### src/rtl/serial_frame_scheduler_pkg.sv
// Shared types and sizes for the serial frame scheduler.
// Contents: state enumeration, requester count and field widths, and the
// packed record of one latched frame (port, length, payload).
package sched_pkg;

   localparam int unsigned N_REQ  = 4;
   localparam int unsigned PORT_W = 2;
   localparam int unsigned LEN_W  = 4;
   localparam int unsigned DATA_W = 15;

   typedef enum logic [2:0] {
      IDLE,
      START,
      PORT,
      LEN,
      DATA,
      GAP
   } state_t;

   // Frame captured at grant; data is shifted right as bits go out.
   typedef struct packed {
      logic [PORT_W-1:0] port;
      logic [LEN_W-1:0]  len;
      logic [DATA_W-1:0] data;
   } frame_t;

endpackage

### src/rtl/serial_frame_scheduler_if.sv
// Requester-side bus of the serial frame scheduler.
// Signals:
//   req        requests, one bit per requester (index = destination port)
//   len_i      4-bit lengths, requester i at [4i+3:4i]
//   data_i     15-bit payloads, requester i at [15i+14:15i]
//   gnt        one-hot grant pulse
//   busy       frame (including trailing gap) in progress
//   SerOut     serial line, idles high
//   frame_done pulse when the last data bit period ends
// Modports: master = requester side, slave = scheduler.
interface serial_frame_scheduler_if;
   import sched_pkg::*;

   logic [N_REQ-1:0]        req;
   logic [N_REQ*LEN_W-1:0]  len_i;
   logic [N_REQ*DATA_W-1:0] data_i;
   logic [N_REQ-1:0]        gnt;
   logic                    busy;
   logic                    SerOut;
   logic                    frame_done;

   modport master (
      output req, len_i, data_i,
      input  gnt, busy, SerOut, frame_done
   );

   modport slave (
      input  req, len_i, data_i,
      output gnt, busy, SerOut, frame_done
   );

endinterface

### src/rtl/serial_frame_scheduler_rr_arbiter.sv
// Four-input one-hot arbiter for the serial frame scheduler.
// Macro SCHED_RR_EN: defined -> round-robin with a pointer register that
// moves one past the winner on each enabled grant; undefined -> fixed
// priority (requester 0 highest), no pointer and no clock ports.
// Ports:
//   clk, reset, en  (SCHED_RR_EN only) clock, async high reset, grant enable
//   elig            eligible requesters
//   gnt_c           one-hot winner (combinational)
//   idx_c           winner index (combinational)
//   any_c           at least one eligible requester (combinational)
module rr_arbiter
   import sched_pkg::*;
(
`ifdef SCHED_RR_EN
   input  logic              clk,
   input  logic              reset,
   input  logic              en,
`endif
   input  logic [N_REQ-1:0]  elig,
   output logic [N_REQ-1:0]  gnt_c,
   output logic [PORT_W-1:0] idx_c,
   output logic              any_c
);

   logic [PORT_W-1:0] cand;

`ifdef SCHED_RR_EN
   logic [PORT_W-1:0] ptr_q;
   logic [PORT_W-1:0] ptr_d;

   // Scan from the far end back to the pointer so the nearest hit wins.
   always_comb begin
      cand  = '0;
      idx_c = '0;
      any_c = 1'b0;
      gnt_c = '0;
      for (int off = N_REQ - 1; off >= 0; off--) begin
         cand = ptr_q + PORT_W'(off);
         if (elig[cand]) begin
            idx_c = cand;
            any_c = 1'b1;
         end
      end
      gnt_c[idx_c] = any_c;
      ptr_d = ptr_q;
      if (en && any_c) begin
         ptr_d = idx_c + PORT_W'(1);
      end
   end

   always_ff @(posedge clk or posedge reset) begin
      if (reset) begin
         ptr_q <= '0;
      end else begin
         ptr_q <= ptr_d;
      end
   end
`else
   // Fixed priority: lowest index wins.
   always_comb begin
      cand  = '0;
      idx_c = '0;
      any_c = 1'b0;
      gnt_c = '0;
      for (int off = N_REQ - 1; off >= 0; off--) begin
         cand = PORT_W'(off);
         if (elig[cand]) begin
            idx_c = cand;
            any_c = 1'b1;
         end
      end
      gnt_c[idx_c] = any_c;
   end
`endif

endmodule

### src/rtl/serial_frame_scheduler.sv
// Serial frame scheduler: arbitrates four requesters and serializes the
// winner as start(0), port[1:0] MSB first, len[3:0] MSB first, data LSB
// first, then GAP_BITS idle-high periods. Advances only on clkEN cycles.
// Macro SCHED_RR_EN selects round-robin arbitration (default: fixed
// priority, requester 0 highest).
// Ports:
//   clk    system clock, rising edge
//   reset  asynchronous active-high reset
//   clkEN  single-cycle bit-step strobe
//   bus    serial_frame_scheduler_if.slave (req/len_i/data_i in,
//          gnt/busy/SerOut/frame_done out, all registered)
module serial_frame_scheduler
   import sched_pkg::*;
#(
   parameter int unsigned GAP_BITS = 2
) (
   input  logic                     clk,
   input  logic                     reset,
   input  logic                     clkEN,
   serial_frame_scheduler_if.slave  bus
);

   state_t            state_q, state_d;
   frame_t            frame_q, frame_d;
   logic [LEN_W-1:0]  cnt_q,   cnt_d;
   logic              ser_q,   ser_d;
   logic              busy_q,  busy_d;
   logic [N_REQ-1:0]  gnt_q,   gnt_d;
   logic              done_q,  done_d;

   logic [N_REQ-1:0]  elig;
   logic [N_REQ-1:0]  arb_gnt_c;
   logic [PORT_W-1:0] arb_idx_c;
   logic              arb_any_c;

   // A zero-length request is ignored entirely.
   always_comb begin
      elig = '0;
      for (int i = 0; i < N_REQ; i++) begin
         elig[i] = bus.req[i] && (bus.len_i[i*LEN_W +: LEN_W] != '0);
      end
   end

`ifdef SCHED_RR_EN
   logic arb_en;
   assign arb_en = clkEN && (state_q == IDLE);
`endif

   rr_arbiter u_arb (
`ifdef SCHED_RR_EN
      .clk   (clk),
      .reset (reset),
      .en    (arb_en),
`endif
      .elig  (elig),
      .gnt_c (arb_gnt_c),
      .idx_c (arb_idx_c),
      .any_c (arb_any_c)
   );

   // Next state: ser_d is the bit of the period being entered, so the line
   // only moves on clkEN edges. cnt_q counts bits left within a field.
   always_comb begin
      state_d = state_q;
      frame_d = frame_q;
      cnt_d   = cnt_q;
      ser_d   = ser_q;
      busy_d  = busy_q;
      gnt_d   = '0;
      done_d  = 1'b0;
      if (clkEN) begin
         unique case (state_q)
            IDLE: begin
               ser_d = 1'b1;
               if (arb_any_c) begin
                  state_d       = START;
                  ser_d         = 1'b0;
                  busy_d        = 1'b1;
                  gnt_d         = arb_gnt_c;
                  frame_d.port  = arb_idx_c;
                  frame_d.len   = bus.len_i[arb_idx_c*LEN_W +: LEN_W];
                  frame_d.data  = bus.data_i[arb_idx_c*DATA_W +: DATA_W];
               end
            end
            START: begin
               state_d = PORT;
               cnt_d   = LEN_W'(PORT_W - 1);
               ser_d   = frame_q.port[PORT_W-1];
            end
            PORT: begin
               if (cnt_q == '0) begin
                  state_d = LEN;
                  cnt_d   = LEN_W'(LEN_W - 1);
                  ser_d   = frame_q.len[LEN_W-1];
               end else begin
                  cnt_d = cnt_q - LEN_W'(1);
                  ser_d = frame_q.port[cnt_d[0]];
               end
            end
            LEN: begin
               if (cnt_q == '0) begin
                  state_d = DATA;
                  cnt_d   = frame_q.len;
                  ser_d   = frame_q.data[0];
               end else begin
                  cnt_d = cnt_q - LEN_W'(1);
                  ser_d = frame_q.len[cnt_d[1:0]];
               end
            end
            DATA: begin
               if (cnt_q == LEN_W'(1)) begin
                  state_d = GAP;
                  cnt_d   = LEN_W'(GAP_BITS);
                  ser_d   = 1'b1;
                  done_d  = 1'b1;
               end else begin
                  cnt_d        = cnt_q - LEN_W'(1);
                  ser_d        = frame_q.data[1];
                  frame_d.data = frame_q.data >> 1;
               end
            end
            GAP: begin
               ser_d = 1'b1;
               if (cnt_q == LEN_W'(1)) begin
                  state_d = IDLE;
                  cnt_d   = '0;
                  busy_d  = 1'b0;
               end else begin
                  cnt_d = cnt_q - LEN_W'(1);
               end
            end
            default: begin
               state_d = IDLE;
               cnt_d   = '0;
               ser_d   = 1'b1;
               busy_d  = 1'b0;
            end
         endcase
      end
   end

   always_ff @(posedge clk or posedge reset) begin
      if (reset) begin
         state_q <= IDLE;
         frame_q <= '0;
         cnt_q   <= '0;
         ser_q   <= 1'b1;
         busy_q  <= 1'b0;
         gnt_q   <= '0;
         done_q  <= 1'b0;
      end else begin
         state_q <= state_d;
         frame_q <= frame_d;
         cnt_q   <= cnt_d;
         ser_q   <= ser_d;
         busy_q  <= busy_d;
         gnt_q   <= gnt_d;
         done_q  <= done_d;
      end
   end

   assign bus.gnt        = gnt_q;
   assign bus.busy       = busy_q;
   assign bus.SerOut     = ser_q;
   assign bus.frame_done = done_q;

endmodule

### src/flat_wrapper.sv
// flat-port wrapper written by rule: the top's interface ports become plain ports
module serial_frame_scheduler_flat import sched_pkg::*;
#(
   parameter int unsigned GAP_BITS = 2
)
  (clk, reset, clkEN, bus_req, bus_len_i, bus_data_i, bus_gnt, bus_busy, bus_SerOut, bus_frame_done);
  serial_frame_scheduler_if bus_i ();
  input  logic clk;
  input  logic reset;
  input  logic clkEN;
  input wire logic [$bits(bus_i.req)-1:0] bus_req;
  input wire logic [$bits(bus_i.len_i)-1:0] bus_len_i;
  input wire logic [$bits(bus_i.data_i)-1:0] bus_data_i;
  output wire logic [$bits(bus_i.gnt)-1:0] bus_gnt;
  output wire logic [$bits(bus_i.busy)-1:0] bus_busy;
  output wire logic [$bits(bus_i.SerOut)-1:0] bus_SerOut;
  output wire logic [$bits(bus_i.frame_done)-1:0] bus_frame_done;
  assign bus_i.req = bus_req;
  assign bus_i.len_i = bus_len_i;
  assign bus_i.data_i = bus_data_i;
  assign bus_gnt = bus_i.gnt;
  assign bus_busy = bus_i.busy;
  assign bus_SerOut = bus_i.SerOut;
  assign bus_frame_done = bus_i.frame_done;
  serial_frame_scheduler #(.GAP_BITS(GAP_BITS)) u_core (.clk(clk), .reset(reset), .clkEN(clkEN), .bus(bus_i));
endmodule
### config.mk
export PLATFORM = ihp-sg13g2
export DESIGN_NAME = serial_frame_scheduler_flat
export DESIGN_NICKNAME = d
export VERILOG_FILES = /design/src/rtl/serial_frame_scheduler_pkg.sv /design/src/rtl/serial_frame_scheduler_if.sv /design/src/rtl/serial_frame_scheduler_rr_arbiter.sv /design/src/rtl/serial_frame_scheduler.sv /design/src/flat_wrapper.sv
export SDC_FILE = /design/constraint.sdc
export NUM_CORES = 1
export LEC_CHECK = 0
export BUFFER_PORTS_ARGS = -buffer_cell sg13g2_buf_2
export CAP_MARGIN = 15
export CORE_MARGIN = 24
export CORE_UTILIZATION = 53
export CTS_CLUSTER_SIZE = 6
export DETAILED_ROUTE_END_ITERATION = 6
export PLACE_DENSITY = 0.85
export SYNTH_ARGS = -nofsm -noshare
export SYNTH_HDL_FRONTEND = slang
export SYNTH_HIERARCHICAL = 1
export SYNTH_SLANG_ARGS = --single-unit
### constraint.sdc
create_clock -name clk -period 1.4 [get_ports clk]
set_input_delay 0.07 -clock clk [delete_from_list [all_inputs] [get_ports clk]]
set_output_delay 0.07 -clock clk [all_outputs]
set_load 0.005 [all_outputs]
# Word-level counts from Yosys, hierarchy flattened
# Cells that the tools add are included.
dict set report word_totals {
  mem_count 0
  ramBits 0
  latch_bits 0
  output_inout_bits 7
  mem_bits_ro 0
  regBits 35
}
dict set report classes {
  mul 1
  shifts 2
  magnitude_cmp 4
  addsub 1
  n_bitwise 3
  reduce_logical 18
  eq_ne 12
  muxes 42
  div 0
}
# cell n
set ops {}
lappend ops {{$shiftx 60x7->15} 1}
lappend ops {{$mux 15} 2}
lappend ops {{$pmux 15 s2} 1}
lappend ops {{$mux 4} 7}
lappend ops {{$pmux 4 s6} 1}
lappend ops {{$pmux 3 s6} 1}
lappend ops {{$mux 1} 17}
lappend ops {{$reduce_bool 4->1} 4}
lappend ops {{$shiftx 16x5->4} 1}
lappend ops {{$mux 3} 5}
lappend ops {{$ne 2x1->1 const B} 5}
lappend ops {{$mux 2} 4}
lappend ops {{$reduce_and 4->1} 2}
lappend ops {{$eq 3x2->1 const B} 2}
lappend ops {{$eq 3x3->1 const B} 2}
lappend ops {{$lt 2x3->1 const B} 2}
lappend ops {{$mul 2x4->6 const B} 1}
lappend ops {{$reduce_and 6->1} 1}
lappend ops {{$logic_and 1x1->1} 5}
lappend ops {{$pmux 1 s5} 1}
lappend ops {{$and 4x4->4} 1}
lappend ops {{$eq 4x1->1 const B} 1}
lappend ops {{$logic_not 4->1} 1}
lappend ops {{$reduce_or 4->1} 1}
lappend ops {{other kinds (13)} 14}

# Depth between registers and ports, before layout
# Gate-level depths: netlist (run 1).
dict set report logic_depth {
  depth_word 14
  depth_mapped 9
}

# Cells and area by module
# The synthesis (run 1) kept the hierarchy.
# mod seq_area_each_um2 area_each_um2 cells_per_inst n_inst
set by_module_without_submodules {}
lappend by_module_without_submodules {serial_frame_scheduler 1714.6 4319.9 196 1}
lappend by_module_without_submodules {rr_arbiter 0.0 90.7 11 1}

# Worst setup path before layout (run 1)
# OpenSTA, ideal clock, no wires.
dict set report synth_timing {
  kind {input to register}
  start {input bus_len_i[10]}
  end {register u_core/frame_q[1] (netlist name)}
  arrival_time_ps 1154
  stages 9
  setup_ps 122
  setup_slack_ps 125
  t_required_ps 1278
  cell_sequence {nor4_1 nor2b_1 nand2b_1 a21oi_1 buf_1 buf_4 mux4_1 mux2_1 mux2_1}
}
dict set report synth_via {
  elab_chain_cells 9
  elab_cells_between_ends 14
  cone_classes {1 x mul; 1 x eq/ne; 1 x shift; 8 x mux; 3 x reduce/logical}
}
# element line_no
set synth_rtl {}
lappend synth_rtl {{start: declaration} flat_wrapper.sv:12} ;# input wire logic [$bits(bus_i.len_i)-1:0] bus_len_i;
lappend synth_rtl {{$reduce_bool 4->1} serial_frame_scheduler.sv:40} ;# elig[i] = bus.req[i] && (bus.len_i[i*LEN_W +: LEN_W] != '0);
lappend synth_rtl {{$logic_and 1x1->1} serial_frame_scheduler.sv:40}
lappend synth_rtl {{named net u_core.elig[2]} serial_frame_scheduler.sv:31} ;# logic [N_REQ-1:0] elig;
lappend synth_rtl {{$mux 2 (3 in a row)} serial_frame_scheduler_rr_arbiter.sv:67} ;# if (elig[cand]) begin
lappend synth_rtl {{named net u_core.arb_idx_c[0]} serial_frame_scheduler.sv:33} ;# logic [PORT_W-1:0] arb_idx_c;
lappend synth_rtl {{$mul 2x4->6} serial_frame_scheduler.sv:82} ;# frame_d.data = bus.data_i[arb_idx_c*DATA_W +: DATA_W];
lappend synth_rtl {{$shiftx 60x7->15} serial_frame_scheduler.sv:82}
lappend synth_rtl {{$mux 15} serial_frame_scheduler.sv:75} ;# if (arb_any_c) begin
lappend synth_rtl {{$pmux 15 s2} serial_frame_scheduler.sv:72} ;# unique case (state_q)
lappend synth_rtl {{end signal: assignment} serial_frame_scheduler.sv:153} ;# frame_q <= frame_d;
lappend synth_rtl {{end: declaration} serial_frame_scheduler.sv:24} ;# frame_t frame_q, frame_d;
# The timed path passes the listed nets, and every way through them passes these cells. The select of a mux whose other input is x is not followed.
# A chain may end at the register's enable or synchronous reset.

# Worst setup path in the final report (run 1)
dict set report layout_timing {
  start {register u_core.state_q[1]}
  end {register u_core/frame_q[1] (netlist name)}
}
dict set report layout_via {
  elab_chain_cells 3
  elab_cells_between_ends 7
  cone_classes {3 x eq/ne; 1 x mux; 3 x reduce/logical}
}
# element line_no
set layout_rtl {}
lappend layout_rtl {{start: declaration} serial_frame_scheduler.sv:23} ;# state_t state_q, state_d;
lappend layout_rtl {{start signal: assignment} serial_frame_scheduler.sv:152} ;# state_q <= state_d;
lappend layout_rtl {{$eq 3x3->1 / $logic_not 3->1 (equally long branches)} serial_frame_scheduler.sv:72}
lappend layout_rtl {{$ne 2x2->1 (no line) (tied with other cells)} -}
lappend layout_rtl {{$reduce_and 4->1 (no line)} -}
# Parallel ways exist; a longest one is shown, timed or not.

==> results of run 1 <==
-- cell families (layout without fill, tap and decap cells) --
kind of cell | count (synthesis) | after routing
AND/OR/NAND/NOR | 58 | 58
buffers and inverters | 26 | 146
multiplexers | 59 | 59
flip-flops | 35 | 35
AO/OA/AOI/OAI | 29 | 29
-- final cells by class --
class | count | area (µm²)
clock buffer | 9 | 131
clock inverter | 5 | 27.2
fill | 349 | 2480
inverter | 9 | 56.2
multi-input combinational | 146 | 2350
sequential | 35 | 1710
timing repair buffer | 123 | 1170
-- stage by stage --
step	power (µW)	cells	util (%)	instance area, µm²	TNS, ps
floorplan	3120	207	-	4410	0
global placement	3320	312	66.5	5280	0
detailed placement	3380	312	66.5	5280	-364
CTS	3850	326	68.5	5430	0
global route	4050	327	68.7	5450	0
finish	3860	327	68.7	5450	0
-- cells in the final DEF (no fill, tap or decap) --
cell type and n:
mux2_1 38, inv_2 1, nand3_1 1, and3_1 2
o21ai_1 15, nor2b_1 10, nand3b_1 2, dfrbpq_1 35
a221oi_1 1, nand2_1 8, nor3_2 1, nand2b_2 1
inv_4 1, nand4_1 2, buf_2 91, nand2b_1 4
a21o_1 3, or4_1 1, buf_1 26, and2_1 6
nor4_2 2, dlygate4sd3_1 1, mux4_1 21, nor2_2 2
nor2_1 7, a21oi_1 5, buf_8 4, nor4_1 5
buf_4 9, or2_1 1, nor3_1 3, inv_1 12
a22oi_1 5, buf_16 1
-- flip-flops by register name (all words and copies together), names as in the netlist --
register and count:
u_core/bus.SerOut 1, u_core/bus.gnt 4, u_core/bus.frame_done 1, u_core/bus.busy 1, u_core/cnt_q 4, u_core/frame_q 21, u_core/state_q 3
-- worst max-delay path, cell delays in order (launching register included) --
cell      delay [ps]
dfrbpq_1         240
nand2b_2         190
nor2_2           230
buf_1            210
mux2_1           190
mux2_1           120
-- repair_timing --
item	4_1_cts	5_1_grt
endpoints found under the hold margin	0	1
hold buffers	0	1
endpoints found under the setup margin	0	0
-- final timing paths --
kind / start / endpoint / slack, ps
max: u_core/state_q[1] / u_core/frame_q[1] / 110
min: reset / u_core/frame_q[20] / 140
max reg2reg: u_core/state_q[1] / u_core/frame_q[1] / 110
min reg2reg: u_core/bus.busy / u_core/bus.busy / 310
max in group asynchronous: reset / u_core/cnt_q[1] / 810
min in group clk: bus_len_i[7] / u_core/frame_q[18] / 190
-- metal layers --
| metal | wire length [µm] | vias up |
|---|---|---|
| Metal1 | - | 1063 |
| Metal2 | 5590 | 949 |
| Metal3 | 4330 | 61 |
| Metal4 | 292 | 0 |
| Metal5 | 0 | - |
-- power by group through the flow --
| stage | clock network, µW | logic, µW | registers, µW |
|---|---|---|---|
| after floorplan | 0 | 1080 | 2040 |
| after global placement | 0 | 1180 | 2130 |
| after detailed placement | 0 | 1240 | 2140 |
| after CTS | 487 | 1230 | 2130 |
| after global routing | 535 | 1340 | 2170 |
| final | 481 | 1250 | 2130 |
==> impl_metrics.toml, run 1 <==
[logic_synthesis]
ys_ff_latch = 35
synth-simple-area-share_pct = 13.0
synthMuxAreaShare_pct = 33.8
synth_top_area_cell = "dfrbpq_1"
syn_area_per_cell_um2 = 21.3
synth_comb_area_leader = "multiplexers"
synthesis.area_um2 = 4410
synth_xor_area_share_pct = 0
synth_top_area_share_pct = 38.9
synth_top_flop_cell = "dfrbpq_1"
ys_types = 33
syn-num-nets = 290
yosysWarnings = 5
synth_common_cells = "mux2_1 (38), dfrbpq_1 (35), mux4_1 (21)"
synth.most_common_cell = "mux2_1"
yosysSeqAreaShare_pct = 38.9
syn-instance-count = 207
synth_compound_area_share_pct = 6.54
synth.area.top_cells = "dfrbpq_1 (39%), mux4_1 (18%), mux2_1 (16%), o21ai_1 (3.1%), buf_8 (2.1%)"

[clock_tree]
htreeDepth = 3
cts_sinks = 35
clockRootBuffer = "buf_4"
clk_pin_slew_ps = 40
cts_buffers = 9
insertion_delay_ps = 230
cts_resized = 0
postCtsSetupBuffers = 0
clockBufferDepth = 2
cts_tree = "built"

[pwr]
power_density_nw_per_um2 = 709
irDropWorstVdd_mv = 8.88
pwr-share-comb_pct = 32.4
internal-power_uw = 2880
clockPowerShare_pct = 12.5
seqPwrFrac_pct = 55.1
power_leakage_uw = 0.200
p_sw_share_pct = 25.5
switching_power_uw = 984

[outcome]
status = "completed"

[setup_path]
cp.arrival_ps = 1400
cp_max_fo = 8
critPathKind = "flip-flop to flip-flop"
worstSetupStartpointType = "flip-flop"
crit_required_ps = 1510
crit_path_end_kind = "flip-flop"
reg2reg_depth = 5

[global_routing]
use_metal2_pct = 18.7
grt_max_degree = 9
grt_pass1_vias = 2187
antenna_found_initial = 0
grt_pass1_wl_um = 15200
grt-ovfl-total = 0
grt_use_total_pct = 7.24
grt.metal4_usage_pct = 0.356
use_metal3_pct = 10.8
top_usage_layer = "Metal2"

[timing]
rsz0062_at_grt = "false"
slew_headroom_pct = 88.2
clock.fmax_mhz = 774
fin_crit_sh_pct = 92.3
fanout_violations = 0
hold_slack_ps = 143
worst_slack_ps = 108
setup_viol = 0
period_needed_ps = 1290
hold_viol_final = 0
fin_worst_skew_ps = 8.34
report.final.slew_viol_count = 0
tightest_slew_ps = 297

[drt]
wirelength_um = 10200
viasPerCell = 6.34
vias = 2073
wl_per_cell_um = 31.2
drt.antenna.violating_nets = 0
first_pass_iters = 4
drt_first_iter_violations = 136
drc = 0

[floorplanning]
die_w_um = 139
fp.dieH_um = 139
start_util_pct = 55.6
io_pins = 90
n_tap_cell = 0
core_um2 = 7930
die_area_um2 = 19400
rows = 23

[placement]
post-place-ws_ps = -59.6
dp_hpwl_um = 8580
port_buffers = 89
gp_congestion = 0.599

[final_layout]
drive_gt1_share_pct = 34.6
num_antenna_cells = 0
area_delta_synth_final_pct = 23.6
final_nets = 407

[run]
cap_violations = 0

[worst_hold_path]
hold_path.class = "input port to async pin"
Note: power is estimated with default switching activity, not from simulation.
==> run 2, diff against run 1 <==
--- a/config.mk
+++ b/config.mk
@@ -11,7 +11,9 @@
 export CORE_UTILIZATION = 53
 export CTS_CLUSTER_SIZE = 6
 export DETAILED_ROUTE_END_ITERATION = 6
+export HOLD_SLACK_MARGIN = 0.03
 export PLACE_DENSITY = 0.85
+export SETUP_SLACK_MARGIN = 0.5
 export SYNTH_ARGS = -nofsm -noshare
 export SYNTH_HDL_FRONTEND = slang
 export SYNTH_HIERARCHICAL = 1
==> impl_metrics.toml, run 2 (synthesized netlist as in run 1, its figures left out) <==
[outcome]
status = "completed"

[final_layout]
final_nets = 451
drive_gt1_share_pct = 44.2
top_register = "u_core/frame_q"
largest_reg_flops = 21
finalInstanceArea_um2 = 6200
fin_util_pct = 78.2
fillers = 254
seq_area_um2 = 1730
num_antenna_cells = 0
final_cell_mix = "buf_2 (100), buf_1 (48), mux2_1 (38), dfrbpq_1 (28), mux4_1 (21)"
area_delta_synth_final_pct = 40.6
multi_input_area_um2 = 2460
layout_commonest_cell = "buf_2"

[timing]
setup_viol = 0
fin_crit_sh_pct = 91.4
clock.fmax_mhz = 781
hold_slack_ps = 57.1
tightest_slew_ps = 230
fanout_violations = 0
hold_viol_final = 0
report.final.slew_viol_count = 0
period_needed_ps = 1280
slew_headroom_pct = 90.8
rsz0062_at_grt = "true"
fin_worst_skew_ps = 9.83

[drt]
wl_metal3_um = 5300
drc = 0
drt_first_iter_violations = 209
first_pass_iters = 4
wl_metal2_um = 6830
wirelength_um = 12900
wl_metal4_um = 722
viasPerCell = 6.60
wl_per_cell_um = 34.5
vias = 2463
drt.antenna.violating_nets = 0

[setup_path]
critPathSlowestCell = "mux4_1"
cp.arrival_ps = 1390
r2r_slack_ps = 340
cp_slowest_stage_delay_ps = 230
crit_path_end_kind = "flip-flop"
path_cells = "buf_16, nor4_2, nor2b_2, nand2b_2, a21oi_2, buf_8, buf_1, buf_8, buf_16, mux4_1, mux2_1"
worstSetupStartpointType = "input port"
cp_max_fo = 4
cp_top_family = "buffers and inverters"
crit_buf_inv = 5
crit_required_ps = 1510
critPathKind = "input port to flip-flop"

[placement]
dpl_cell_area_um2 = 5260
dp_hpwl_um = 8260
gp_congestion = 0.595
port_buffers = 89

[floorplanning]
core_um2 = 7930
rows = 23
fp.dieH_um = 139
die_area_um2 = 19400
die_w_um = 139
io_pins = 90
start_util_pct = 55.6
n_tap_cell = 0

[pwr]
clockPowerShare_pct = 12.1
p_sw_share_pct = 27.0
internal-power_uw = 3170
power_density_nw_per_um2 = 699
irDropWorstVdd_mv = 4.92
switching_power_uw = 1170
seqPwrFrac_pct = 49.3
pwr-share-comb_pct = 38.6
power_leakage_uw = 0.178

[clock_tree]
cts_buffers = 9
cts_sinks = 35
cts_tree = "built"
clockRootBuffer = "buf_4"
insertion_delay_ps = 230
clockBufferDepth = 2
clk_pin_slew_ps = 50
htreeDepth = 3

[global_routing]
grt_pass1_vias = 2379
grt_max_degree = 9
grt_pass1_wl_um = 17000
grt-ovfl-total = 0
grt_use_total_pct = 7.97
antenna_found_initial = 0

[worst_hold_path]
hold_path.class = "input port to flip-flop"

[run]
cap_violations = 0
==> run 2: changes by cell type in the layout (fill, tap and decap cells not counted), sizes merged <==
cell,change
buf,+47
dlygate4sd3,-1
==> run 2: layer usage <==
metal	share of wire, %	GRT usage [%]	vias up
Metal4	5.6	0.570	0
Metal3	41	11.3	118
Metal1	-	-	1150
Metal5	0	0	-
Metal2	53	21.2	1195
==> run 2: final timing paths <==
path                                    endpoint  depth (start not counted)              start
max in group asynchronous     u_core/frame_q[16]                          4              reset
min                        u_core/bus.frame_done                          2              clkEN
min reg2reg                    u_core/bus.SerOut                          2  u_core/bus.SerOut
min in group asynchronous      u_core/frame_q[4]                          2              reset
max                           u_core/frame_q[18]                         11       bus_len_i[9]
max reg2reg                    u_core/frame_q[7]                          5  u_core/state_q[2]
==> run 2: what timing repair did <==
item | CTS | global route
pin swaps | 16 | 12
setup buffers | 36 | 13
gates resized for setup | 41 | 22
endpoints found under the setup margin | 34 | 34
hold buffers | 0 | 0
==> run 2: layout make-up <==
cell class / count / share of cell area (%)
clock inverters: 5 / 0.439
clock buffers: 11 / 2.34
inverters: 9 / 0.936
repair buffers: 167 / 28.8
flip-flops and latches: 35 / 27.8
multi-input cells: 146 / 39.6
==> run 2: stage by stage <==
step / setup slack [ps] / instances / setup TNS [ps] / total power (µW)
after CTS: 284 / 360 / 0 / 4120
final: 120 / 373 / 0 / 4340
after global placement: 19.3 / 308 / 0 / 3330
after detailed placement: -68.6 / 308 / -886 / 3370
after floorplan: 206 / 207 / 0 / 3160
after global routing: 97.7 / 373 / 0 / 4530
==> run 2: worst register-to-register path, delay by kind of cell, from the launching register on <==
| kind | cells | stage delay [ps] |
|---|---|---|
| buf+inv | 2 | 300 |
| flops | 1 | 220 |
| mux | 1 | 140 |
| simple gates | 2 | 280 |
==> run 2: power by group through the flow <==
stage                     clock, µW  sequential, µW  combinational (µW)
final                           525            2140                1680
after global routing            581            2170                1780
after CTS                       517            2120                1490
after detailed placement          0            2130                1250
after global placement            0            2120                1210
after floorplan                   0            2050                1110
